[config.mk]
export PLATFORM = asap7
export DESIGN_NAME = seq_detector
export DESIGN_NICKNAME = d
export VERILOG_FILES = /design/src/rtl/seq_detector_pkg.sv /design/src/rtl/seq_detector.sv
export SDC_FILE = /design/constraint.sdc
export NUM_CORES = 1
export LEC_CHECK = 0
export BUFFER_PORTS_ARGS = -buffer_cell BUFx2_ASAP7_75t_R
export CORE_AREA = 1 1 5.1 5.3
export CORNER = WC
export DETAILED_ROUTE_END_ITERATION = 16
export DIE_AREA = 0 0 6.1 6.3
export SYNTH_ARGS = -nofsm -noshare
export SYNTH_HDL_FRONTEND = slang
export SYNTH_SLANG_ARGS = --single-unit
export TNS_END_PERCENT = 1
[constraint.sdc]
# times in ps, capacitances in fF
create_clock -name clk -period 340 [get_ports clk]
set_clock_uncertainty 5 [all_clocks]
set_input_delay 34 -clock clk [delete_from_list [all_inputs] [get_ports clk]]
set_output_delay 34 -clock clk [all_outputs]
set_load 3 [all_outputs]
[src/rtl/seq_detector_pkg.sv]
// Shared encodings for the serial "1011" pattern detector.
// State values are the binary codes held in the detector's state register.
package seq_detector_pkg;

  typedef enum logic [2:0] {
    IDLE  = 3'd0,
    S1    = 3'd1,
    S10   = 3'd2,
    S101  = 3'd3,
    S1011 = 3'd4
  } state_e;

  // First bit received is the MSB.
  localparam logic [3:0] PATTERN = 4'b1011;

endpackage

[src/rtl/seq_detector.sv]
// Moore detector for the overlapping serial pattern 1-0-1-1.
// state | meaning
// IDLE  | no useful prefix seen
// S1    | last bit "1"
// S10   | last bits "10"
// S101  | last bits "101"
// S1011 | full pattern seen, out high
module seq_detector
  import seq_detector_pkg::*;
#(
  parameter int STATE_WIDTH = 4
) (
  input  logic clk,
  input  logic rst_n,
  input  logic seq_in,
  output logic out
);

  if (STATE_WIDTH < 3) begin : g_width_too_small
    $error("seq_detector: STATE_WIDTH must be at least 3");
  end
  if (STATE_WIDTH > 8) begin : g_width_too_large
    $error("seq_detector: STATE_WIDTH must be at most 8");
  end

  localparam logic [STATE_WIDTH-1:0] ST_IDLE  = STATE_WIDTH'(IDLE);
  localparam logic [STATE_WIDTH-1:0] ST_S1    = STATE_WIDTH'(S1);
  localparam logic [STATE_WIDTH-1:0] ST_S10   = STATE_WIDTH'(S10);
  localparam logic [STATE_WIDTH-1:0] ST_S101  = STATE_WIDTH'(S101);
  localparam logic [STATE_WIDTH-1:0] ST_S1011 = STATE_WIDTH'(S1011);

  logic [STATE_WIDTH-1:0] state_q;
  logic [STATE_WIDTH-1:0] state_d;
  logic                   bit_one;

  // X or Z on seq_in falls into the else path and is treated as 0.
  always_comb begin
    bit_one = 1'b0;
    if (seq_in == 1'b1) begin
      bit_one = 1'b1;
    end
  end

  // rst_n is active-high despite its name.
  always_ff @(posedge clk) begin
    if (rst_n) begin
      state_q <= ST_IDLE;
    end else begin
      state_q <= state_d;
    end
  end

  always_comb begin
    state_d = ST_IDLE;
    case (state_q)
      ST_IDLE:  state_d = bit_one ? ST_S1    : ST_IDLE;
      ST_S1:    state_d = bit_one ? ST_S1    : ST_S10;
      ST_S10:   state_d = bit_one ? ST_S101  : ST_IDLE;
      ST_S101:  state_d = bit_one ? ST_S1011 : ST_S10;
      ST_S1011: state_d = bit_one ? ST_S1    : ST_S10;
      default:  state_d = ST_IDLE;
    endcase
  end

  assign out = (state_q == ST_S1011);

endmodule

; Yosys cells after proc, flatten, opt, wreduce, memory -nomap -nowiden
; Index checks and enable logic that the tools add are counted.
; W data, S select, Z words.
[op_classes]
n_eq_ne = 4
reduce_logical = 2
mux = 6
[op_table]
columns = op, count
row1 = $pmux W3 S4, 1
row2 = $eq A4 B2 Y1 const B, 2
row3 = $eq A4 B1 Y1 const B, 1
row4 = $eq A4 B3 Y1 const B, 1
row5 = $logic_not A4 Y1, 1
row6 = $mux W2, 2
row7 = $mux W3, 1
row8 = $mux W1, 2
row9 = $reduce_or A2 Y1, 1
[totals]
ff_bits = 4
word_cells = 13
inputBits = 3

; Logic depth before layout (Yosys ltp)
; Gate-level depths: netlist of run 1.
[depth]
ltp_word = 3
depth_mapped = 4

; Worst setup path after synthesis of run 1
; OpenSTA, ideal clock, no wires.
[synth_timing]
path_type = register to register
startpoint = reg state_q[0]
endpoint = reg state_q[1]
stages_incl_launch_ff = 5
required_time_ps = 307.7
n_path_buf = 1
slack_ps = 89.1
t_arrival_ps = 218.6
path_cell_list = DFFHQNx1 -> OR2x2 -> OAI21x1 -> AO32x1 -> BUFx3
[synth_via]
elab_chain_cells = 3
elab_cells_between_ends = 7
[synth_lines]
columns = item, line_no
row1 = start: declaration, seq_detector.sv:32  ; logic [STATE_WIDTH-1:0] state_q;
row2 = start signal: assignment, seq_detector.sv:49  ; state_q <= state_d;
row3 = $eq A4 B3 Y1 or $eq A4 B1 Y1 (tied branches), seq_detector.sv:55  ; case (state_q)
row4 = $reduce_or A2 Y1 (no line), --
row5 = $pmux W3 S4 *, seq_detector.sv:55
; Mark *: on every way between the ends. The rest lies on a longest branch, timed or not.
; A chain may end at the register's enable or synchronous reset.

; Worst setup path after layout of run 1
[layout_timing]
startpoint = reg state_q[0]
endpoint = out out
[layout_via]
elab_chain_cells = 1
[layout_lines]
columns = item, line_no
row1 = $eq A4 B3 Y1, seq_detector.sv:65  ; assign out = (state_q == ST_S1011);
row2 = end: declaration, seq_detector.sv:16  ; output logic out
; No other way between the ends.

==> metrics.md, run 1 <==
| Metric | Value |
|---|---|
| CP max FO | 5 |
| Seq/Total Area, Yosys | 0.405 |
| CTS tree | done |
| Row cnt | 15 |
| Worst Path Required | 301 ps |
| Maximum Capacitance Violations | 0 |
| Largest register FFs | 3 |
| Clock tree sinks | 3 |
| Fmax | 3430 MHz |
| #FFs+latches synth | 3 |
| Starting Density | 0.132 |
| Routed len/inst | 0.654 um |
| Area fraction in compound gates after synthesis | 0.108 |
| Largest register by flop count | state_q |
| Final core utilization | 0.211 |
| Distinct cells, synth | 12 |
| # hold bufs at CTS | 0 |
| Vias in the first global route | 172 |
| Status | completed |
| Xor and xnor area share after synthesis | 0 |
| Setup crit end kind | primary output |
| Die width | 6.10 um |
| Max-slew violation count | 0 |
| Number of diodes | 0 |
| Largest cells by area after synthesis | DFFHQNx1 41%, AND3x4 9.5%, NOR2x1 8.1%, MAJx2 6.1%, AO32x1 5.4% |
| Hpwl dp | 27.5 um |
| Post-route setup TNS | 0 ps |
| WL M3 | 13 um |
| Drt drc | 0 |
| Total track usage | 0.0165 |
| Via/cell ratio | 3.00 |
| Yosys top cell by area | DFFHQNx1 |
| Share of cells above drive strength 1 | 0.455 |
| Mapped Cells | 16 |
| RSZ-0062 raised after global routing | false |
| DRT Wirelength | 34 um |
| Pwr/cell area | 6880 mW/mm^2 |
| Area of the mapped netlist | 2.16 sq um |
| DRT antenna net count | 0 |
| Largest family of logic cells by synthesized area | simple AND/OR/NAND/NOR gates |
| Worst vdd ir | 0.897 mV |
| Worst-Margin Slew | 83.6 ps |
| Final-stage net count | 26 |
| Top cell type's share of synthesized area | 0.405 |
| Post-synthesis adder-cell area fraction | 0.0608 |
| CTS H-tree lvls | 1 |
| Startpoint Class | register |
| Core Region | 16.4 sq um |
| Die Area | 38.4 sq um |
| Slew HR | 0.739 |
| Wl on M2 | 12 um |
| Io pins | 4 |
| Cell Count, Final, Fillers Out | 52 |
| DRT iter0 DRCs | 0 |
| Top flop regs | state_q (3) |
| Cts repair resizes | 0 |
| Remaining global-route overflow | 0 |
| Buffers on Ports | 3 |
| Largest net degree at the start of global routing | 6 |
| Most common cell in the netlist | DFFHQNx1 |
| Die Ht | 6.30 um |
| Clk Latency, worst-skew pair | 49 ps |
| Synth async-reset ratio | 0 |
| Design Power | 23.8 uW |
| Synthesized net count | 19 |
| Clock Tree Buf Depth | 2 |
| Arrival @ worst endpoint | 253 ps |
| CTS root buf | BUFx2 |
| Fill cells | 93 |
| Setup Buffers After CTS | 0 |
| Clock slew at reported path FFs | 14 ps |
| Min-Delay Path Class | primary input to register |
| Top FF cell, synth | DFFHQNx1 |
| Avg Synthesized Cell Area | 0.135 sq um |
| Fin crit period | 292 ps |
| TritonCTS Buffers | 3 |
| Syn-to-layout area delta | 60.1% |
| Leak Pwr | 0.0332 uW |
| Final setup vio count | 0 |
| Placed cells | 48 |
| Yosys warns | 1 |
| Fin. Hold Viols | 0 |
| Simple-Gate Fraction of Synth Area | 0.345 |
| Global-route wire length before repair | 66 um |
| Final period util | 0.857 |
| Routed length on M4 | 4 um |
| Crit path kind | register to primary output |
| 1st-pass router iterations | 1 |
| Via Count | 156 |
| Commonest cells in the netlist | 3 x DFFHQNx1, 2 x INVx1, 2 x NOR2x1 |
| Gpl congestion | 0.457 |
kinds of logic after synthesis:
kind of cell / after synthesis
AND/OR/NAND/NOR: 7
flip-flops: 3
buffers and inverters: 3
AO/OA/AOI/OAI: 2
adder cells (fa/ha/maj): 1
metal layers:
metal,GRT usage,part of all wire,vias to the layer above
M1,-,-,65
M2,0.0256,0.35,76
M3,0.0203,0.38,9
M4,0.0183,0.12,6
M5,0.0218,0.088,0
M6,0,0,0
M7,0,0,-
power by group:
part	switching, uW	leakage [uW]	internal (uW)	total [uW]
clock network	4.08	0.00377	9.12	13.2
logic	0.725	0.0214	0.784	1.53
registers	0.460	0.00801	8.58	9.04
final timing paths:
path                         startpoint                    end  slack [ps]  depth (start not counted)
hold / removal                   seq_in  state_q[0]$_SDFF_PP0_          18                          2
setup / recovery  state_q[0]$_SDFF_PP0_                    out          48                          2
setup reg to reg  state_q[0]$_SDFF_PP0_  state_q[1]$_SDFF_PP0_         111                          3
hold reg to reg   state_q[2]$_SDFF_PP0_  state_q[2]$_SDFF_PP0_          93                          1
layout make-up:
cell class | instances | area [sq um] | share of cell area
timing repair buffer | 3 | 0.219 | 0.0633
clock buffer | 4 | 0.292 | 0.0844
tap | 30 | 0.875 | 0.253
sequential | 3 | 0.875 | 0.253
multi-input combinational | 10 | 1.11 | 0.321
inverter | 2 | 0.0875 | 0.0253
metrics by stage:
stage                     hold WS, ps  setup slack, ps  area [sq um]
after CTS                        16.9             46.1          3.46
after detailed placement         71.5              102          3.16
final                            18.4             48.5          3.46
after floorplan                  32.9             89.1          2.16
after global routing             15.8             39.1          3.46
after global placement           70.5              105          3.16
critical path: stages (launching register included):
cell	delay [ps]
DFFHQNx1	104
AND3x4	62
BUFx2	37
cells in the final DEF, fill, tap and decap left out:
master	Yosys	routed
AND3x4	1	1
DFFHQNx1	3	3
MAJx2	1	1
NAND2x1	1	1
NOR2x1	2	2
BUFx2	0	7
OAI21x1	1	1
AND3x1	1	1
INVx1	2	2
AND4x1	1	1
AO32x1	1	1
OR2x2	1	1
(Power assumes the default switching activity.)
==> run 2: changes to the inputs <==
--- a/config.mk
+++ b/config.mk
@@ -5,6 +5,7 @@
 export SDC_FILE = /design/constraint.sdc
 export NUM_CORES = 1
 export LEC_CHECK = 0
+export ABC_AREA = 1
 export BUFFER_PORTS_ARGS = -buffer_cell BUFx2_ASAP7_75t_R
 export CORE_AREA = 1 1 5.1 5.3
 export CORNER = WC
==> run 2 against run 1 <==
Against the previous run: clock power hardly changed; worst setup slack gained 3.8 ps; first-iteration DRC count up 1; total power increased by 2.3%; synthesized cell count grew 19%; global-route usage is 0.21 points lower; register-to-register slack improved by 3 ps; flip-flop and latch count unchanged; cell area rose by 6.3%; sequential power about the same; synthesized area up 6.1%; fmax up 1.3%; largest cell class unchanged; highest routed layer unchanged.
==> metrics.md, run 2 <==
| Metric | Value |
|---|---|
| Die Ht | 6.30 um (unchanged) |
| Core Region | 16.4 sq um (unchanged) |
| Buf/Inv on CP | 1 (unchanged) |
| Mapped Cells | 19 (+3) |
| 1st-pass router iterations | 2 (+1) |
| Multi-input gate area | 1.28 sq um (+16%) |
| Post-route setup TNS | 0 ps (unchanged) |
| Row cnt | 15 (unchanged) |
| Seq/Total Area, Yosys | 0.382 (-0.0232) |
| Yosys warns | 1 (unchanged) |
| Most common cell in the netlist | NOR2x1 |
| Xor and xnor area share after synthesis | 0 (unchanged) |
| Total track usage | 0.0144 (-0.00212) |
| Via Count | 163 (+4.5%) |
| Area fraction in compound gates after synthesis | 0.153 (+0.0448) |
| Top FF cell, synth | DFFHQNx1 |
| Buffers on Ports | 3 (unchanged) |
| Die width | 6.10 um (unchanged) |
| Clock slew at reported path FFs | 14 ps (about the same) |
| Pwr/cell area | 6620 mW/mm^2 (-3.8%) |
| Vias in the first global route | 165 (-4.1%) |
| CTS H-tree lvls | 1 (unchanged) |
| Synth async-reset ratio | 0 (unchanged) |
| Crit path cell chain | NAND2x2, NOR2x1, BUFx2 |
| Startpoint Class | register |
| Most frequent cells in the layout | 7 x BUFx2, 6 x NOR2x1, 3 x INVx1, 3 x AOI21x1, 3 x DFFHQNx1 |
| Synthesized net count | 22 (+3) |
| Worst-Margin Slew | 83.5 ps (-0.0966 ps) |
| Gpl congestion | 0.457 (unchanged) |
| Final-stage net count | 30 (+15%) |
| Largest family of logic cells by synthesized area | simple AND/OR/NAND/NOR gates |
| Hpwl dp | 25.9 um (-5.8%) |
| Top cell type's share of synthesized area | 0.382 (-0.0232) |
| Crit path kind | register to primary output |
| Status | completed |
| Arrival @ worst endpoint | 249 ps (-4 ps) |
| Max incr delay on CP | 104 ps (about the same) |
| Worst Path Required | 301 ps (about the same) |
| TritonCTS Buffers | 3 (unchanged) |
| Simple-Gate Fraction of Synth Area | 0.408 (+0.0630) |
| Remaining global-route overflow | 0 (unchanged) |
| Die Area | 38.4 sq um (unchanged) |
| Commonest cells in the netlist | 6 x NOR2x1, 3 x AOI21x1, 3 x DFFHQNx1, 3 x INVx1, 2 x NAND2x1 |
| Clock Tree Buf Depth | 2 (unchanged) |
| # hold bufs at CTS | 0 (unchanged) |
| Fin. Hold Viols | 0 (unchanged) |
| Post-synthesis adder-cell area fraction | 0 (-0.0608) |
| Share of cells above drive strength 1 | 0.346 (-0.108) |
| Final setup vio count | 0 (unchanged) |
| Leak Pwr | 0.0330 uW (-0.53%) |
| Syn-to-layout area delta | 60.5% |
| Dpl ws | 107 ps (+4.91 ps) |
| Max-slew violation count | 0 (unchanged) |
| Min-Delay Path Class | primary input to register |
| Setup crit end kind | primary output |
| Yosys top cell by area | DFFHQNx1 |
| Clk Latency, worst-skew pair | 50 ps (about the same) |
| Via/cell ratio | 2.91 (-3.0%) |
| Distinct cells, synth | 7 (-5) |
| Largest cells by area after synthesis | DFFHQNx1 38%, NOR2x1 23%, AOI21x1 15%, NAND2x1 7.6%, NAND2x2 6.4% |
| Avg Synthesized Cell Area | 0.120 sq um (-11%) |
| CP top delay family | flip-flops |
| Fill cells | 82 (-12%) |
| Number of diodes | 0 (unchanged) |
| CTS tree | done |
| Starting Density | 0.140 (+0.00799) |
| Fin crit period | 288 ps (-3.76 ps) |
| Routed len/inst | 0.625 um (-4.4%) |
| Setup ws final | 52.2 ps (+3.76 ps) |
| Fin area | 3.67 sq um (+6.3%) |
| CP max FO | 4 (-1) |
| Register area | 0.875 sq um (unchanged) |
| Slew HR | 0.739 (about the same) |
| Final period util | 0.846 (-0.0111) |
| Largest register by flop count | state_q |
| Clock tree sinks | 3 (unchanged) |
| CTS root buf | BUFx2 |
| Worst vdd ir | 0.831 mV (-7.4%) |
| DRT Wirelength | 35 um (+2.9%) |
| #FFs+latches synth | 3 (unchanged) |
| Area of the mapped netlist | 2.29 sq um (+6.1%) |
| DRT antenna net count | 0 (unchanged) |
| RSZ-0062 raised after global routing | false |
| Setup Buffers After CTS | 0 (unchanged) |
| Commonest non-fill, non-tap cell in the layout | BUFx2 |
| Io pins | 4 (unchanged) |
| Slowest cell on crit path | DFFHQNx1 |
| Area post-placement | 3.38 sq um (+6.9%) |
| Fmax | 3470 MHz (+1.3%) |
| Cts repair resizes | 0 (unchanged) |
| Largest register FFs | 3 (unchanged) |
| Largest net degree at the start of global routing | 6 (unchanged) |
| Global-route wire length before repair | 55 um (-17%) |
| Maximum Capacitance Violations | 0 (unchanged) |
| DRT iter0 DRCs | 1 (+1) |
| Top flop regs | state_q (3) |
| Drt drc | 0 (unchanged) |
[run 2: where the power goes]
group | switching (uW) | internal (uW) | leakage, uW | total, uW
clock network | 4.07 | 9.12 | 0.00377 | 13.2
logic | 1.13 | 0.912 | 0.0212 | 2.06
registers | 0.463 | 8.59 | 0.00800 | 9.06
total | 5.67 | 18.6 | 0.0330 | 24.3
[run 2: area by class of cell]
class | count | share of cell area
Clock buffer | 4 | 0.0794
Sequential cell | 3 | 0.238
Timing Repair Buffer | 3 | 0.0595
Tap cell | 30 | 0.238
Inverter | 3 | 0.0357
Multi-Input combinational cell | 13 | 0.349
[run 2: metrics by stage]
step / power (uW) / hold slack (ps) / util / cells
2_1_floorplan: 10.7 / 43.7 / - / 19
3_3_place_gp: 11.3 / 77.3 / 0.206 / 52
3_5_place_dp: 11.3 / 77.0 / 0.206 / 52
4_1_cts: 24.7 / 22.0 / 0.224 / 56
5_1_grt: 25.4 / 23.9 / 0.224 / 56
6_report: 24.3 / 23.1 / 0.224 / 56
[run 2: tightest hold or removal path, stage by stage]
cell and delay, ps:
BUFx2 20, AOI21x1 12, INVx1 13, NOR2x1 16
[run 2: worst paths after layout]
check	start	end	slack (ps)	depth (start not counted)
setup / recovery	state_q[0]$_SDFF_PP0_	out	52	3
hold / removal	rst_n	state_q[1]$_SDFF_PP0_	23	4
setup reg to reg	state_q[2]$_SDFF_PP0_	state_q[0]$_SDFF_PP0_	114	4
hold reg to reg	state_q[0]$_SDFF_PP0_	state_q[1]$_SDFF_PP0_	115	3
[run 2: logic make-up (layout without fill, tap and decap cells)]
logic type      count (synthesis)  after routing
simple gates                   10             10
compound gates                  3              3
flops                           3              3
buf+inv                         3             10
[run 2: layer usage]
| layer | part of all wire | routed length, um | vias up | track usage |
|---|---|---|---|---|
| M3 | 0.40 | 14 | 12 | 0.0195 |
| M1 | - | - | 70 | - |
| M4 | 0.20 | 7 | 2 | 0.0161 |
| M5 | 0.029 | 1 | 0 | 0.0196 |
| M6 | 0 | 0 | 0 | 0 |
| M2 | 0.31 | 11 | 79 | 0.0194 |
| M7 | 0 | 0 | - | 0 |
==> run 3: changes to the inputs <==
==> constraint.sdc (replaced) <==
# times in ps, capacitances in fF
create_clock -name clk -period 260 [get_ports clk]
set_clock_uncertainty 5 [all_clocks]
set_input_delay 26 -clock clk [delete_from_list [all_inputs] [get_ports clk]]
set_output_delay 26 -clock clk [all_outputs]
set_load 3 [all_outputs]
==> run 3 against run 2 <==
Against the previous run: sequential share of layout area down 1.4 points; via count is 8.0% higher; flip-flop and latch count unchanged; hold slack got worse by 7.6 ps.
==> metrics.md, run 3 (synthesis results as in run 2) <==
| Metric | Value |
|---|---|
| Via/cell ratio | 2.98 (+2.5%) |
| Slew HR | 0.750 (+0.0112) |
| Buffers on Ports | 3 (unchanged) |
| Maximum Capacitance Violations | 0 (unchanged) |
| Max-slew violation count | 0 (unchanged) |
| Vias in the first global route | 181 (+9.7%) |
| Sequential share of power | 0.359 (-0.014) |
| Core Region | 16.4 sq um (unchanged) |
| Final-stage net count | 33 (+10%) |
| DRT antenna net count | 0 (unchanged) |
| Die Area | 38.4 sq um (unchanged) |
| Worst Path Required | 229 ps (-72 ps) |
| Crit path kind | register to primary output |
| Setup crit start | state_q[1]$_SDFF_PP0_ |
| Global-route wire length before repair | 68 um (+24%) |
| Final setup vio count | 0 (unchanged) |
| Clk network pwr share | 0.531 (-0.012) |
| DRT iter0 DRCs | 0 (-1) |
| Largest net degree at the start of global routing | 6 (unchanged) |
| Psw | 7.48 uW (+32%) |
| Comb power frac | 0.110 (+0.025) |
| Gpl congestion | 0.457 (unchanged) |
| M3 Use GR | 0.0244 (+0.00488) |
| Startpoint Class | register |
| CTS tree | done |
| Die Ht | 6.30 um (unchanged) |
| Starting Density | 0.140 (unchanged) |
| Number of diodes | 0 (unchanged) |
| Dpl ws | 28.1 ps (-79.0 ps) |
| Switching Fraction | 0.231 (-0.00182) |
| Grt peak-use layer | M2 |
| Share of cells above drive strength 1 | 0.414 (+0.0676) |
| TritonCTS Buffers | 3 (unchanged) |
| Clock tree sinks | 3 (unchanged) |
| Fmax | 3910 MHz |
| Setup ws final | 4.01 ps (-48.2 ps) |
| Via Count | 176 (+8.0%) |
| Largest register FFs | 3 (unchanged) |
| CP max FO | 2 (-2) |
| Setup crit end kind | primary output |
| Arrival @ worst endpoint | 225 ps (-24 ps) |
| Remaining global-route overflow | 0 (unchanged) |
| # hold bufs at CTS | 0 (unchanged) |
| Top flop regs | state_q (3) |
| Drt drc | 0 (unchanged) |
| Pwr/cell area | 8280 mW/mm^2 (+25%) |
| Leak Pwr | 0.0377 uW (+14%) |
| Die width | 6.10 um (unchanged) |
| Worst vdd ir | 1.23 mV (+48%) |
| Worst R2R Start | state_q[0]$_SDFF_PP0_ |
| Hpwl dp | 27.8 um (+7.3%) |
| CTS H-tree lvls | 1 (unchanged) |
| Fin. Hold Viols | 0 (unchanged) |
| Io pins | 4 (unchanged) |
| Row cnt | 15 (unchanged) |
| Commonest non-fill, non-tap cell in the layout | BUFx2 |
| Fin crit period | 256 ps |
| 1st-pass router iterations | 1 (-1) |
| Clk Latency, worst-skew pair | 49 ps (about the same) |
| Min-Delay Path Class | primary input to register |
| Routed len/inst | 0.627 um (+0.34%) |
| Grt M2 use | 0.0255 (+0.00610) |
| Final period util | 0.985 |
| Most frequent cells in the layout | 9 x BUFx2, 6 x NOR2x1, 3 x INVx1, 3 x AOI21x1, 3 x DFFHQNx1 |
| DRT Wirelength | 37 um (+5.7%) |
| Total track usage | 0.0167 (+0.00230) |
| Worst-Margin Slew | 79.9 ps (-3.60 ps) |
| RSZ-0062 raised after global routing | true |
| Syn-to-layout area delta | 70.7% |
| Post-route setup TNS | 0 ps (unchanged) |
| Clock slew at reported path FFs | 14 ps (about the same) |
| Largest register by flop count | state_q |
| CTS root buf | BUFx2 |
| Hold_sp | rst_n |
| Int Power | 24.8 uW (+33%) |
| Clock Tree Buf Depth | 2 (unchanged) |
| M4 global-route usage | 0.0229 (+0.00688) |
| Status | completed |
-- run 3: cell types whose count changed in the layout (fill, tap and decap cells not counted), sizes merged --
cell  delta
BUF      +3
-- run 3: cell type report --
cell class / count / area, sq um
multi-input cells: 13 / 1.28
well taps: 30 / 0.875
repair buffers: 6 / 0.452
inverters: 3 / 0.131
flip-flops and latches: 3 / 0.875
fillers: 90 / 12.5
clock buffers: 4 / 0.292
-- run 3: repair_timing --
item / 4_1_cts / 5_1_grt
setup endpoints to repair: 1 / 1
pin swaps: 1 / 1
setup buffers: 3 / 0
gates resized for setup: 0 / 1
-- run 3: power groups by stage --
stage,sequential [uW],clock [uW],combinational (uW)
2_1_floorplan,12.0,0,1.93
3_3_place_gp,12.1,0,2.68
6_report,11.6,17.2,3.55
3_5_place_dp,12.1,0,2.69
4_1_cts,11.6,17.5,3.60
5_1_grt,11.6,18.4,3.76
-- run 3: worst max-delay path: stages (launching register included) --
cell and delay (ps):
DFFHQNx1 90, NAND2x2 30, NOR2x1 18, BUFx3 37
-- run 3: path summary, 6_finish.rpt --
kind	slack (ps)	end	depth (start not counted)
max	4	out	3
min	16	state_q[1]$_SDFF_PP0_	4
max reg2reg	26	state_q[2]$_SDFF_PP0_	5
min reg2reg	121	state_q[2]$_SDFF_PP0_	2
-- run 3: layer usage --
| layer | part of all wire | vias to the layer above | wire, um |
|---|---|---|---|
| M2 | 0.35 | 86 | 13 |
| M3 | 0.43 | 12 | 16 |
| M6 | 0 | 0 | 0 |
| M7 | 0 | - | 0 |
| M4 | 0.19 | 2 | 7 |
| M5 | 0 | 0 | 0 |
| M1 | - | 76 | - |
-- run 3: stage by stage --
step           cell area (sq um)   util  hold slack [ps]  instances  total power (uW)
6_report                    3.91  0.238             15.6         59              32.3
4_1_cts                     3.89  0.237             14.7         59              32.7
3_3_place_gp                3.38  0.206             69.2         52              14.7
5_1_grt                     3.91  0.238             15.5         59              33.8
2_1_floorplan               2.29      -             35.7         19              14.0
3_5_place_dp                3.38  0.206             69.4         52              14.8
